### src/rtl/hazard_pkg.sv
// hazard_pkg: shared definitions for the parametrised ID-stage hazard unit.
//   - hz_state_e : FSM state encodings (RUN..BUSY), exported on state_o.
//   - CODE_*     : 4-bit cause codes carried in the low nibble of stall_output.
//   - cause_word : widens a cause code to the 32-bit debug bus.
package hazard_pkg;

  typedef enum logic [2:0] {
    ST_RUN          = 3'd0,
    ST_LOAD_STALL   = 3'd1,
    ST_BRANCH_STALL = 3'd2,
    ST_FLUSH        = 3'd3,
    ST_BUSY         = 3'd4
  } hz_state_e;

  localparam logic [3:0] CODE_NONE   = 4'h0;
  localparam logic [3:0] CODE_LOAD   = 4'h1;
  localparam logic [3:0] CODE_ADDR   = 4'hA;
  localparam logic [3:0] CODE_BRANCH = 4'hB;
  localparam logic [3:0] CODE_BUSY   = 4'hC;
  localparam logic [3:0] CODE_FLUSH  = 4'hF;

  function automatic logic [31:0] cause_word(input logic [3:0] code);
    return {28'd0, code};
  endfunction

endpackage

### src/rtl/hazard_unit_param_if.sv
// hazard_unit_param_if: groups the pipeline-side signals of the hazard unit.
//   master : pipeline (drives ID/EX fields, receives stall/flush controls)
//   slave  : hazard unit (reads ID/EX fields, drives controls and debug)
// Fields: rs1_ID, rs2_ID, rs1_used, rs2_used, rd_EX, WB_sel, auipc_EX,
//         ext_busy, branch_ID, branch_taken  (pipeline -> hazard unit)
//         stall_IFID, stall_IDEX, flush, stall_output[31:0], state_o[2:0]
//                                             (hazard unit -> pipeline)
interface hazard_unit_param_if #(
  parameter int REG_AW = 5
);
  logic [REG_AW-1:0] rs1_ID;
  logic [REG_AW-1:0] rs2_ID;
  logic              rs1_used;
  logic              rs2_used;
  logic [REG_AW-1:0] rd_EX;
  logic              WB_sel;
  logic              auipc_EX;
  logic              ext_busy;
  logic              branch_ID;
  logic              branch_taken;
  logic              stall_IFID;
  logic              stall_IDEX;
  logic              flush;
  logic [31:0]       stall_output;
  logic [2:0]        state_o;

  modport master (
    output rs1_ID, rs2_ID, rs1_used, rs2_used, rd_EX, WB_sel, auipc_EX,
           ext_busy, branch_ID, branch_taken,
    input  stall_IFID, stall_IDEX, flush, stall_output, state_o
  );

  modport slave (
    input  rs1_ID, rs2_ID, rs1_used, rs2_used, rd_EX, WB_sel, auipc_EX,
           ext_busy, branch_ID, branch_taken,
    output stall_IFID, stall_IDEX, flush, stall_output, state_o
  );
endinterface

### src/rtl/hazard_match.sv
// hazard_match: combinational source/destination comparator.
//   rs1, rs2, rs1_used, rs2_used : sources of the consuming instruction
//   rd                           : destination of the producing instruction
//   is_load, is_auipc            : producer type
//   m1, m2                       : per-source dependency (x0 never matches)
//   ld_haz, au_haz               : load-use and auipc address hazards
module hazard_match #(
  parameter int REG_AW = 5
) (
  input  logic [REG_AW-1:0] rs1,
  input  logic [REG_AW-1:0] rs2,
  input  logic              rs1_used,
  input  logic              rs2_used,
  input  logic [REG_AW-1:0] rd,
  input  logic              is_load,
  input  logic              is_auipc,
  output logic              m1,
  output logic              m2,
  output logic              ld_haz,
  output logic              au_haz
);
  logic rd_nz;

  assign rd_nz  = (rd != '0);
  assign m1     = rs1_used && (rs1 == rd) && rd_nz;
  assign m2     = rs2_used && (rs2 == rd) && rd_nz;
  assign ld_haz = is_load && (m1 || m2);
  // auipc forms an address from rs1 only, so rs2 never creates this hazard
  assign au_haz = is_auipc && m1;
endmodule

### src/rtl/hazard_unit_param.sv
// hazard_unit_param: ID-stage hazard unit with FSM-sequenced stall/flush.
// Ports:
//   clock, reset (async, active-low)
//   hz : hazard_unit_param_if.slave (ID/EX fields in, stall/flush/debug out)
// Build option HAZARD_PERF_CNT_EN adds perf_stall_cnt / perf_flush_cnt,
// free-running 32-bit counts of stall and flush cycles, cleared by reset.
module hazard_unit_param
  import hazard_pkg::*;
#(
  parameter int REG_AW           = 5,
  parameter int LOAD_STALL_CYC   = 2,
  parameter int BRANCH_STALL_CYC = 1,
  parameter int FLUSH_CYC        = 1,
  parameter int CNT_W            = 4
) (
  input  logic               clock,
  input  logic               reset,
  hazard_unit_param_if.slave hz
`ifdef HAZARD_PERF_CNT_EN
  ,
  output logic [31:0]        perf_stall_cnt,
  output logic [31:0]        perf_flush_cnt
`endif
);

  hz_state_e        state_q, state_d;
  logic [CNT_W-1:0] cnt_q, cnt_d;
  logic             m1, m2, ld_haz, au_haz;
  logic             run_eval;
  logic             stall, flush;
  logic [3:0]       code;

  hazard_match #(.REG_AW(REG_AW)) u_match (
    .rs1      (hz.rs1_ID),
    .rs2      (hz.rs2_ID),
    .rs1_used (hz.rs1_used),
    .rs2_used (hz.rs2_used),
    .rd       (hz.rd_EX),
    .is_load  (hz.WB_sel),
    .is_auipc (hz.auipc_EX),
    .m1       (m1),
    .m2       (m2),
    .ld_haz   (ld_haz),
    .au_haz   (au_haz)
  );

  // BUSY with the unit released is evaluated exactly like RUN in that cycle
  assign run_eval = (state_q == ST_RUN) || ((state_q == ST_BUSY) && !hz.ext_busy);

  // State register
  always_ff @(posedge clock or negedge reset) begin
    if (!reset) begin
      state_q <= ST_RUN;
      cnt_q   <= '0;
    end else begin
      state_q <= state_d;
      cnt_q   <= cnt_d;
    end
  end

  // Next-state logic; cnt holds remaining cycles after the current one
  always_comb begin
    state_d = state_q;
    cnt_d   = cnt_q;
    if (hz.branch_taken) begin
      if (FLUSH_CYC > 1) begin
        state_d = ST_FLUSH;
        cnt_d   = CNT_W'(FLUSH_CYC - 2);
      end else begin
        state_d = ST_RUN;
        cnt_d   = '0;
      end
    end else if (state_q == ST_LOAD_STALL || state_q == ST_BRANCH_STALL ||
                 state_q == ST_FLUSH) begin
      if (cnt_q == '0) state_d = ST_RUN;
      else             cnt_d   = cnt_q - CNT_W'(1);
    end else if (state_q == ST_BUSY && hz.ext_busy) begin
      state_d = ST_BUSY;
    end else if (run_eval) begin
      state_d = ST_RUN;
      cnt_d   = '0;
      if (ld_haz) begin
        if (LOAD_STALL_CYC > 1) begin
          state_d = ST_LOAD_STALL;
          cnt_d   = CNT_W'(LOAD_STALL_CYC - 2);
        end
      end else if (au_haz) begin
        state_d = ST_RUN;
      end else if (hz.ext_busy) begin
        state_d = ST_BUSY;
      end else if (hz.branch_ID) begin
        if (BRANCH_STALL_CYC > 1) begin
          state_d = ST_BRANCH_STALL;
          cnt_d   = CNT_W'(BRANCH_STALL_CYC - 2);
        end
      end
    end else begin
      state_d = ST_RUN;
      cnt_d   = '0;
    end
  end

  // Output logic; reset low masks everything so outputs read 0 during reset
  always_comb begin
    stall = 1'b0;
    flush = 1'b0;
    code  = CODE_NONE;
    if (!reset) begin
      code = CODE_NONE;
    end else if (hz.branch_taken) begin
      flush = 1'b1;
      code  = CODE_FLUSH;
    end else if (state_q == ST_LOAD_STALL) begin
      stall = 1'b1;
      code  = CODE_LOAD;
    end else if (state_q == ST_BRANCH_STALL) begin
      stall = 1'b1;
      code  = CODE_BRANCH;
    end else if (state_q == ST_FLUSH) begin
      flush = 1'b1;
      code  = CODE_FLUSH;
    end else if (state_q == ST_BUSY && hz.ext_busy) begin
      stall = 1'b1;
      code  = CODE_BUSY;
    end else if (run_eval) begin
      if (ld_haz) begin
        stall = 1'b1;
        code  = CODE_LOAD;
      end else if (au_haz) begin
        stall = 1'b1;
        code  = CODE_ADDR;
      end else if (hz.ext_busy) begin
        stall = 1'b1;
        code  = CODE_BUSY;
      end else if (hz.branch_ID) begin
        stall = 1'b1;
        code  = CODE_BRANCH;
      end
    end
  end

  assign hz.stall_IFID   = stall;
  assign hz.stall_IDEX   = stall;
  assign hz.flush        = flush;
  assign hz.stall_output = cause_word(code);
  assign hz.state_o      = reset ? state_q : ST_RUN;

`ifdef HAZARD_PERF_CNT_EN
  always_ff @(posedge clock or negedge reset) begin
    if (!reset) begin
      perf_stall_cnt <= '0;
      perf_flush_cnt <= '0;
    end else begin
      if (stall) perf_stall_cnt <= perf_stall_cnt + 32'd1;
      if (flush) perf_flush_cnt <= perf_flush_cnt + 32'd1;
    end
  end
`endif

endmodule

### src/flat_wrapper.sv
// flat-port wrapper written by rule: the top's interface ports become plain ports
module hazard_unit_param_flat import hazard_pkg::*;
#(
  parameter int REG_AW           = 5,
  parameter int LOAD_STALL_CYC   = 2,
  parameter int BRANCH_STALL_CYC = 1,
  parameter int FLUSH_CYC        = 1,
  parameter int CNT_W            = 4
)
  (clock, reset, hz_rs1_ID, hz_rs2_ID, hz_rs1_used, hz_rs2_used, hz_rd_EX, hz_WB_sel, hz_auipc_EX, hz_ext_busy, hz_branch_ID, hz_branch_taken, hz_stall_IFID, hz_stall_IDEX, hz_flush, hz_stall_output, hz_state_o);
  hazard_unit_param_if #(.REG_AW(REG_AW)) hz_i ();
  input  logic clock;
  input  logic reset;
  input wire logic [$bits(hz_i.rs1_ID)-1:0] hz_rs1_ID;
  input wire logic [$bits(hz_i.rs2_ID)-1:0] hz_rs2_ID;
  input wire logic [$bits(hz_i.rs1_used)-1:0] hz_rs1_used;
  input wire logic [$bits(hz_i.rs2_used)-1:0] hz_rs2_used;
  input wire logic [$bits(hz_i.rd_EX)-1:0] hz_rd_EX;
  input wire logic [$bits(hz_i.WB_sel)-1:0] hz_WB_sel;
  input wire logic [$bits(hz_i.auipc_EX)-1:0] hz_auipc_EX;
  input wire logic [$bits(hz_i.ext_busy)-1:0] hz_ext_busy;
  input wire logic [$bits(hz_i.branch_ID)-1:0] hz_branch_ID;
  input wire logic [$bits(hz_i.branch_taken)-1:0] hz_branch_taken;
  output wire logic [$bits(hz_i.stall_IFID)-1:0] hz_stall_IFID;
  output wire logic [$bits(hz_i.stall_IDEX)-1:0] hz_stall_IDEX;
  output wire logic [$bits(hz_i.flush)-1:0] hz_flush;
  output wire logic [$bits(hz_i.stall_output)-1:0] hz_stall_output;
  output wire logic [$bits(hz_i.state_o)-1:0] hz_state_o;
  assign hz_i.rs1_ID = hz_rs1_ID;
  assign hz_i.rs2_ID = hz_rs2_ID;
  assign hz_i.rs1_used = hz_rs1_used;
  assign hz_i.rs2_used = hz_rs2_used;
  assign hz_i.rd_EX = hz_rd_EX;
  assign hz_i.WB_sel = hz_WB_sel;
  assign hz_i.auipc_EX = hz_auipc_EX;
  assign hz_i.ext_busy = hz_ext_busy;
  assign hz_i.branch_ID = hz_branch_ID;
  assign hz_i.branch_taken = hz_branch_taken;
  assign hz_stall_IFID = hz_i.stall_IFID;
  assign hz_stall_IDEX = hz_i.stall_IDEX;
  assign hz_flush = hz_i.flush;
  assign hz_stall_output = hz_i.stall_output;
  assign hz_state_o = hz_i.state_o;
  hazard_unit_param #(.REG_AW(REG_AW), .LOAD_STALL_CYC(LOAD_STALL_CYC), .BRANCH_STALL_CYC(BRANCH_STALL_CYC), .FLUSH_CYC(FLUSH_CYC), .CNT_W(CNT_W)) u_core (.clock(clock), .reset(reset), .hz(hz_i));
endmodule
### config.mk
export PLATFORM = ihp-sg13g2
export DESIGN_NAME = hazard_unit_param_flat
export DESIGN_NICKNAME = d
export VERILOG_FILES = /design/src/rtl/hazard_pkg.sv /design/src/rtl/hazard_unit_param_if.sv /design/src/rtl/hazard_match.sv /design/src/rtl/hazard_unit_param.sv /design/src/flat_wrapper.sv
export SDC_FILE = /design/constraint.sdc
export NUM_CORES = 1
export LEC_CHECK = 0
export ABC_AREA = 1
export BUFFER_PORTS_ARGS = -buffer_cell sg13g2_buf_4
export CORE_AREA = 22 22 85 88
export DETAILED_ROUTE_END_ITERATION = 10
export DIE_AREA = 0 0 107 110
export PLACE_DENSITY = 0.71
export REMOVE_ABC_BUFFERS = 1
export SLEW_MARGIN = 20
export SYNTH_ARGS = -nofsm -noshare
export SYNTH_HDL_FRONTEND = slang
export SYNTH_HIERARCHICAL = 1
export SYNTH_SLANG_ARGS = --single-unit
### constraint.sdc
create_clock -name clock -period 1 [get_ports clock]
set_input_delay 0.2 -clock clock [delete_from_list [all_inputs] [get_ports clock]]
set_output_delay 0.2 -clock clock [all_outputs]
set_load 0.03 [all_outputs]
==> results.cfg, run 1 <==
[run_status]
violations = negative setup slack
outcome = finished, violations left

[layout]
final_cells = 175
syn_to_final_growth_pct = 43.87
fin_nets = 201
layout-drive-gt1-share = 0.3714
fin_util = 0.5007
fillers = 257
num_antenna_cells = 0

[power_and_ir_drop]
p_seq_frac = 0.459
peakVddDrop_mv = 1.087
p_leak_nw = 138.1
pwr-share-comb = 0.386
power_switching_mw = 0.2219
power.share.clock = 0.155
switching_share = 0.3072
intPower_mw = 0.5003
power-per-cell-area_nw_per_um2 = 357.1

[route]
routed_wl_um = 3797
drc_errors = 0
wl_metal3_um = 1372
drtIter0Drc = 58
vias = 743
ant_nets = 0
first_pass_iters = 4
routedWlPerCell_um = 21.70
via_per_inst = 4.246
dr_wl_metal4_um = 18
wl_metal2_um = 2406

[global_routing]
overflow = 0
grt_use_total = 0.04681
grt_max_degree = 9
antenna_found_initial = 0
grt_pass1_vias = 802
grt_pass1_wl_um = 5695

[place]
dp_hpwl_um = 3402
place.gp.congestion = 0.5673
dp.cells = 172
port_buffers = 32

[floorplanning]
initial_core_util = 0.3480
dieArea_um2 = 11770
die_width_um = 107
io_pins = 62
core-area_um2 = 4041
rows = 17
tap_cells = 0
die_h_um = 110

[clock_network]
cts_num_sinks = 6
clk_path_buf_depth = 2
cts-root-buf = buf_2
numCtsBuffers = 3
cts_max_level = 1
cts-hold-fix-buffers = 0
clk_pin_slew_ns = 0.04
clock_latency_ns = 0.14
cts_tree = done

[logic_synthesis]
yosys_warnings = 5
synth_cells = 138
synth_area_um2 = 1406
avgSynthCellArea_um2 = 10.19

[worst_setup_path]
critical_path.max_fanout = 3
r2r_start = u_core/state_q[2]$_DFFE_PN0P_
crit_buf_inv = 3
crit_chain = buf_16 > nor2_2 > nand2b_1 > nor2_2 > nor2_1 > nand2_2 > a21oi_2 > inv_2 > nand4_1 > o21ai_1 > buf_4
crit_path_end_kind = output port
crit_type = in2out
max_stage_delay_ns = 0.14
cpMostUsedCell = nor2_2
reg2reg_to = u_core/cnt_q[0]$_DFFE_PN0P_
r2r_cells = 7
crit_required_ns = 0.80
worstPathArrival_ns = 1.05
rrSetupSlack_ns = 0.14
critPathTopFamily = simple AND/OR/NAND/NOR gates
crit_slowest_cell = nand4_1
critPathLaunchType = input pin

[sta]
rsz0062_at_grt = yes
finClkSkew_ns = 0.001741
hold_viol_final = 0
tightestPinTransition_ns = 0.1425
finalSetupViolCount = 6
fmax_ghz = 0.8015
relSlewSlack = 0.9432
setup_ws_ns = -0.2476
final_max_slew_viol_count = 0
min_period_ns = 1.248
holdWs_ns = 0.2078
min_period_over_period = 1.248
drv_fanout = 0

[hold_path]
whs_path_depth = 2
hp-class = in2reg
hold_end = u_core/state_q[2]$_DFFE_PN0P_
min_from = hz_branch_taken

[run]
maxCapViolCount = 0
[registers in the layout, indices dropped and copies added, names as in the netlist]
signal and flops:
u_core/cnt_q 4, u_core/state_q 2
[how the worst max path moves through the flow]
stage | slack (ns) | endpoint | startpoint | cells after the start
finish | -0.25 | hz_stall_output[2] | hz_rd_EX[2] | 11
global route | -0.33 | hz_stall_output[2] | hz_rd_EX[2] | 11
CTS | -0.26 | hz_stall_output[2] | hz_rd_EX[2] | 11
detailed placement | -0.31 | hz_stall_output[2] | hz_rd_EX[2] | 11
global placement | -0.26 | hz_stall_IFID | hz_rd_EX[4] | 11
floorplan | -0.28 | hz_stall_IDEX | hz_rd_EX[0] | 9
[cells in the final DEF (no fill, tap or decap), types with 4 or more instances in the layout]
cell type	instances
tielo	29
buf_4	27
nand2_1	22
inv_1	13
nand3_1	9
o21ai_1	7
nand2_2	7
nor2_2	7
xnor2_1	7
inv_2	6
dfrbpq_1	6
nor2_1	5
buf_2	4
buf_8	4
[cell type report]
cell class              count  area [um2]  area share
multi-input cells          80       785.6      0.3883
flip-flops and latches      6       293.9      0.1453
tie cells                  29       210.5      0.1040
repair buffers             36       562.5      0.2780
clock buffers               3       27.22     0.01345
inverters                  21       143.3     0.07085
[metal layers]
| metal | track usage | share of wire | up-vias |
|---|---|---|---|
| Metal4 | 0 | 0.0047 | 0 |
| Metal3 | 0.06369 | 0.36 | 4 |
| Metal1 | - | - | 445 |
| Metal2 | 0.1311 | 0.63 | 294 |
| Metal5 | 0 | 0 | - |
[power groups by stage]
stage               Combinational, mW  Clock, mW  Sequential (mW)
detailed placement              0.253          0            0.335
finish                          0.279      0.112            0.331
global placement                0.249          0            0.335
global route                    0.302      0.124            0.332
floorplan                       0.148          0            0.334
CTS                             0.268      0.115            0.331
[repair_timing]
action	4_1_cts	5_1_grt
resized for setup	12	6
setup endpoints to repair	6	6
setup buffers	0	0
pin swaps	12	4
[stage by stage]
stage	area, um2	worst slack (ns)	power [mW]	TNS [ns]
2_1_floorplan	1392	-0.2756	0.4824	-1.183
3_3_place_gp	1887	-0.2613	0.5845	-1.503
3_5_place_dp	1887	-0.3063	0.5882	-1.684
4_1_cts	1989	-0.2647	0.7135	-1.458
5_1_grt	2023	-0.3326	0.7571	-1.908
6_report	2023	-0.2476	0.7224	-1.397
Note: power is estimated with default switching activity, not from simulation.
==> inputs of run 2 (changes only) <==
ABC_AREA = not set   (was 1)
PLACE_DENSITY = 0.7   (was 0.71)
==> results.cfg, run 2 <==
[sta]
hold_viol_final = 0
tightestPinTransition_ns = 0.1857
finClkSkew_ns = 0.0009656
finalSetupViolCount = 8
drv_fanout = 0
min_period_ns = 1.546
fmax_ghz = 0.6470
final_max_slew_viol_count = 0
setup_ws_ns = -0.5455
relSlewSlack = 0.9259
min_period_over_period = 1.546
rsz0062_at_grt = yes

[worst_setup_path]
rrSetupSlack_ns = 0.11
r2r_cells = 4
r2r_start = u_core/state_q[2]$_DFFE_PN0P_
critical_path.max_fanout = 4
cp.depth = 10
reg2reg_to = u_core/cnt_q[0]$_DFFE_PN0P_
startpoint = hz_rs1_ID[0]
crit_required_ns = 0.80
critPathLaunchType = input pin
worstPathArrival_ns = 1.35
crit_buf_inv = 3
critPathTopFamily = simple AND/OR/NAND/NOR gates
max_stage_delay_ns = 0.20
crit_path_end_kind = output port
crit_chain = buf_16 > xor2_1 > nor4_2 > nand4_1 > inv_2 > and2_2 > nor2_1 > and2_1 > a221oi_1 > buf_4
crit_type = in2out
crit_slowest_cell = nand4_1
crit_end = hz_stall_IFID

[clock_network]
cts_tree = done
clock_latency_ns = 0.15
numCtsBuffers = 3
clk_path_buf_depth = 2
cts_num_sinks = 6
clk_pin_slew_ns = 0.04
cts-hold-fix-buffers = 0
cts-root-buf = buf_2
cts_max_level = 1

[logic_synthesis]
synth_area_um2 = 1352
avgSynthCellArea_um2 = 11.65
synth_cells = 116
yosys_warnings = 5

[run_status]
outcome = finished, violations left
violations = negative setup slack

[route]
routed_wl_um = 4044
routedWlPerCell_um = 24.96
vias = 768
via_per_inst = 4.741
drc_errors = 0
ant_nets = 0
first_pass_iters = 4
drtIter0Drc = 67

[layout]
largest_register = u_core/cnt_q
syn_to_final_growth_pct = 51.01
num_antenna_cells = 0
largest_reg_flops = 4
fin_util = 0.5052
final_common_cell = tielo
fillers = 254
mostFrequentLayoutCells = tielo, buf_4, buf_1
reg.largest.list = u_core/cnt_q: 4 flops, u_core/state_q: 2 flops
layout-drive-gt1-share = 0.3025
fin_nets = 188

[floorplanning]
die_width_um = 107
dieArea_um2 = 11770
rows = 17
tap_cells = 0
io_pins = 62
core-area_um2 = 4041
initial_core_util = 0.3345
die_h_um = 110

[power_and_ir_drop]
power_switching_mw = 0.2128
p_seq_frac = 0.458
pwr-share-comb = 0.383
intPower_mw = 0.5075
p_leak_nw = 137.2
peakVddDrop_mv = 1.653
power-per-cell-area_nw_per_um2 = 353.0
finalPower_mw = 0.7205
switching_share = 0.2954
power.share.clock = 0.159

[global_routing]
grt_use_total = 0.04879
grt_max_degree = 9
grt_pass1_wl_um = 6055
antenna_found_initial = 0
grt_pass1_vias = 831
overflow = 0

[run]
maxCapViolCount = 0

[hold_path]
hp-class = in2async

[place]
place.gp.congestion = 0.5643
port_buffers = 32
dp_hpwl_um = 3510
run 2: metrics by stage:
stage                     hold slack (ns)  worst slack, ns  TNS, ns  instances  cell area (um2)
after floorplan                    0.2527          -0.7115   -2.832        112             1277
after global placement             0.2707          -0.5210   -3.509        158             1843
after detailed placement           0.2777          -0.5522   -3.745        158             1843
after CTS                          0.2449          -0.5219   -3.284        162             1901
after global routing               0.2403          -0.6251   -4.083        162             2041
final                              0.2419          -0.5455   -3.439        162             2041
run 2: worst min-delay path by stage:
stage                                 from                             to  slack (ns)  cells after the start
6_report                             reset  u_core/state_q[2]$_DFFE_PN0P_        0.24                      1
4_1_cts                              reset  u_core/state_q[2]$_DFFE_PN0P_        0.24                      1
5_1_grt                              reset  u_core/state_q[2]$_DFFE_PN0P_        0.24                      1
2_1_floorplan              hz_branch_taken  u_core/state_q[0]$_DFFE_PN0P_        0.25                      1
3_5_place_dp   u_core/cnt_q[3]$_DFFE_PN0P_    u_core/cnt_q[3]$_DFFE_PN0P_        0.28                      2
3_3_place_gp   u_core/cnt_q[3]$_DFFE_PN0P_    u_core/cnt_q[3]$_DFFE_PN0P_        0.27                      2
run 2: power groups by stage:
stage	Sequential [mW]	Clock, mW	Combinational [mW]
after detailed placement	0.333	0	0.243
final	0.330	0.114	0.276
after global placement	0.333	0	0.240
after global routing	0.330	0.125	0.296
after floorplan	0.334	0	0.136
after CTS	0.330	0.115	0.246
run 2: per-layer routing:
layer	global-route usage	vias to the layer above	wire length (um)
Metal3	0.06847	13	1582
Metal1	-	424	-
Metal2	0.1340	331	2426
Metal5	0	-	0
Metal4	0	0	35
run 2: repair_timing:
action,4_1_cts,5_1_grt
setup buffers,1,1
pin swaps,8,10
endpoints found under the setup margin,9,9
gates cloned,0,0
resized for setup,7,12
run 2: area by class of cell:
| class | count | area, um2 | share of cell area |
|---|---|---|---|
| Tie cell | 29 | 210.5 | 0.1031 |
| Multi-Input combinational cell | 67 | 747.5 | 0.3662 |
| Sequential cell | 6 | 295.7 | 0.1449 |
| Timing Repair Buffer | 47 | 704.0 | 0.3449 |
| Inverter | 10 | 56.25 | 0.02756 |
| Clock buffer | 3 | 27.22 | 0.01333 |
==> inputs of run 3 (changes only) <==
PLACE_DENSITY = 0.78   (was 0.7)
==> results.cfg, run 3 (synthesis gave the netlist of run 2 again) <==
[floorplanning]
die_h_um = 110
rows = 17
initial_core_util = 0.3345
io_pins = 62
core-area_um2 = 4041
die_width_um = 107
tap_cells = 0
dieArea_um2 = 11770

[clock_network]
numCtsBuffers = 3
clk_path_buf_depth = 2
clock_latency_ns = 0.14
cts_max_level = 1
cts-root-buf = buf_2
clk_pin_slew_ns = 0.04
cts_tree = done
cts_num_sinks = 6

[global_routing]
grt_pass1_wl_um = 5954
antenna_found_initial = 0
overflow = 0
grt_max_degree = 8
grt_use_total = 0.04969
grt_pass1_vias = 817

[route]
first_pass_iters = 4
drtIter0Drc = 73
drc_errors = 0
ant_nets = 0
routedWlPerCell_um = 24.80
routed_wl_um = 4167
vias = 815
via_per_inst = 4.851

[power_and_ir_drop]
p_leak_nw = 135.1
power-per-cell-area_nw_per_um2 = 352.9
finalPower_mw = 0.7152
peakVddDrop_mv = 1.702

[sta]
fmax_ghz = 0.6438
rsz0062_at_grt = yes
drv_fanout = 0
relSlewSlack = 0.9259
finClkSkew_ns = 0.001645
holdWs_ns = 0.2770
hold_viol_final = 0
final_max_slew_viol_count = 0
tightestPinTransition_ns = 0.1858
min_period_over_period = 1.553
finalSetupViolCount = 8
min_period_ns = 1.553
setup_ws_ns = -0.5532

[layout]
seq_area_um2 = 293.9
multi_input_area_um2 = 751.2
layout-drive-gt1-share = 0.2857
syn_to_final_growth_pct = 49.93
final_area_um2 = 2027
fin_nets = 194
largest_register = u_core/cnt_q
final_common_cell = tielo
fillers = 263
num_antenna_cells = 0
largest_reg_flops = 4
mostFrequentLayoutCells = tielo, buf_4, buf_1
reg.largest.list = u_core/cnt_q: 4 flops, u_core/state_q: 2 flops

[run]
maxCapViolCount = 0

[worst_setup_path]
crit_type = in2out
crit_path_end_kind = output port
worstPathArrival_ns = 1.35
critPathLaunchType = input pin
critical_path.max_fanout = 3
crit_required_ns = 0.80

[place]
port_buffers = 32
dpl_cell_area_um2 = 1845
dp_hpwl_um = 3511
place.gp.congestion = 0.5883

[run_status]
violations = negative setup slack
outcome = finished, violations left

[hold_path]
hp-class = reg2reg
## run 3: changes by cell type in the layout (fill, tap and decap cells not counted), sizes merged
| cell | delta |
|---|---|
| buf | +6 |
## run 3: path summary, 6_finish.rpt
kind	from	endpoint	slack [ns]	cells past startpoint
min	u_core/cnt_q[3]$_DFFE_PN0P_	u_core/cnt_q[3]$_DFFE_PN0P_	0.28	2
max in group asynchronous	reset	u_core/state_q[2]$_DFFE_PN0P_	0.53	2
max	hz_rd_EX[1]	hz_stall_IFID	-0.55	10
min reg2reg	u_core/cnt_q[3]$_DFFE_PN0P_	u_core/cnt_q[3]$_DFFE_PN0P_	0.28	2
min in group asynchronous	reset	u_core/state_q[0]$_DFFE_PN0P_	0.45	2
max reg2reg	u_core/state_q[2]$_DFFE_PN0P_	u_core/cnt_q[1]$_DFFE_PN0P_	0.15	4
## run 3: where the power goes
part | switching (mW) | total, mW | internal (mW)
combinational | 0.158 | 0.273 | 0.116
clock | 0.0534 | 0.112 | 0.0589
sequential | 0.00270 | 0.329 | 0.327
## run 3: what timing repair did
item	CTS	global route
gates resized for setup	2	11
hold buffers	0	0
setup buffers	9	0
gates cloned	0	0
pin swaps	13	6
setup endpoints to repair	8	8
## run 3: metal layers
layer / track usage / wire (um)
Metal4: 0 / 181
Metal2: 0.1409 / 2389
Metal5: 0 / 0
Metal3: 0.06624 / 1597
## run 3: area by class of cell
type,count,area share
clock buffer,3,0.01343
inverter,10,0.02775
multi-input combinational,67,0.3706
sequential,6,0.1450
tie,29,0.1038
timing repair buffer,53,0.3393
## run 3: critical path, stage by stage
cell      delay [ns]
buf_4           0.07
xor2_1          0.11
nor4_2          0.15
nand4_1         0.19
inv_2           0.05
and2_2          0.12
nor2_2          0.04
and2_1          0.07
a221oi_1        0.18
buf_4           0.17
## run 3: through the flow
step / setup slack, ns / setup TNS (ns) / util / cells
floorplan: -0.7115 / -2.832 / - / 112
global placement: -0.5195 / -3.417 / 0.4567 / 158
detailed placement: -0.5652 / -3.791 / 0.4567 / 158
CTS: -0.5173 / -3.517 / 0.4805 / 168
global route: -0.6171 / -4.399 / 0.5016 / 168
finish: -0.5532 / -3.929 / 0.5016 / 168
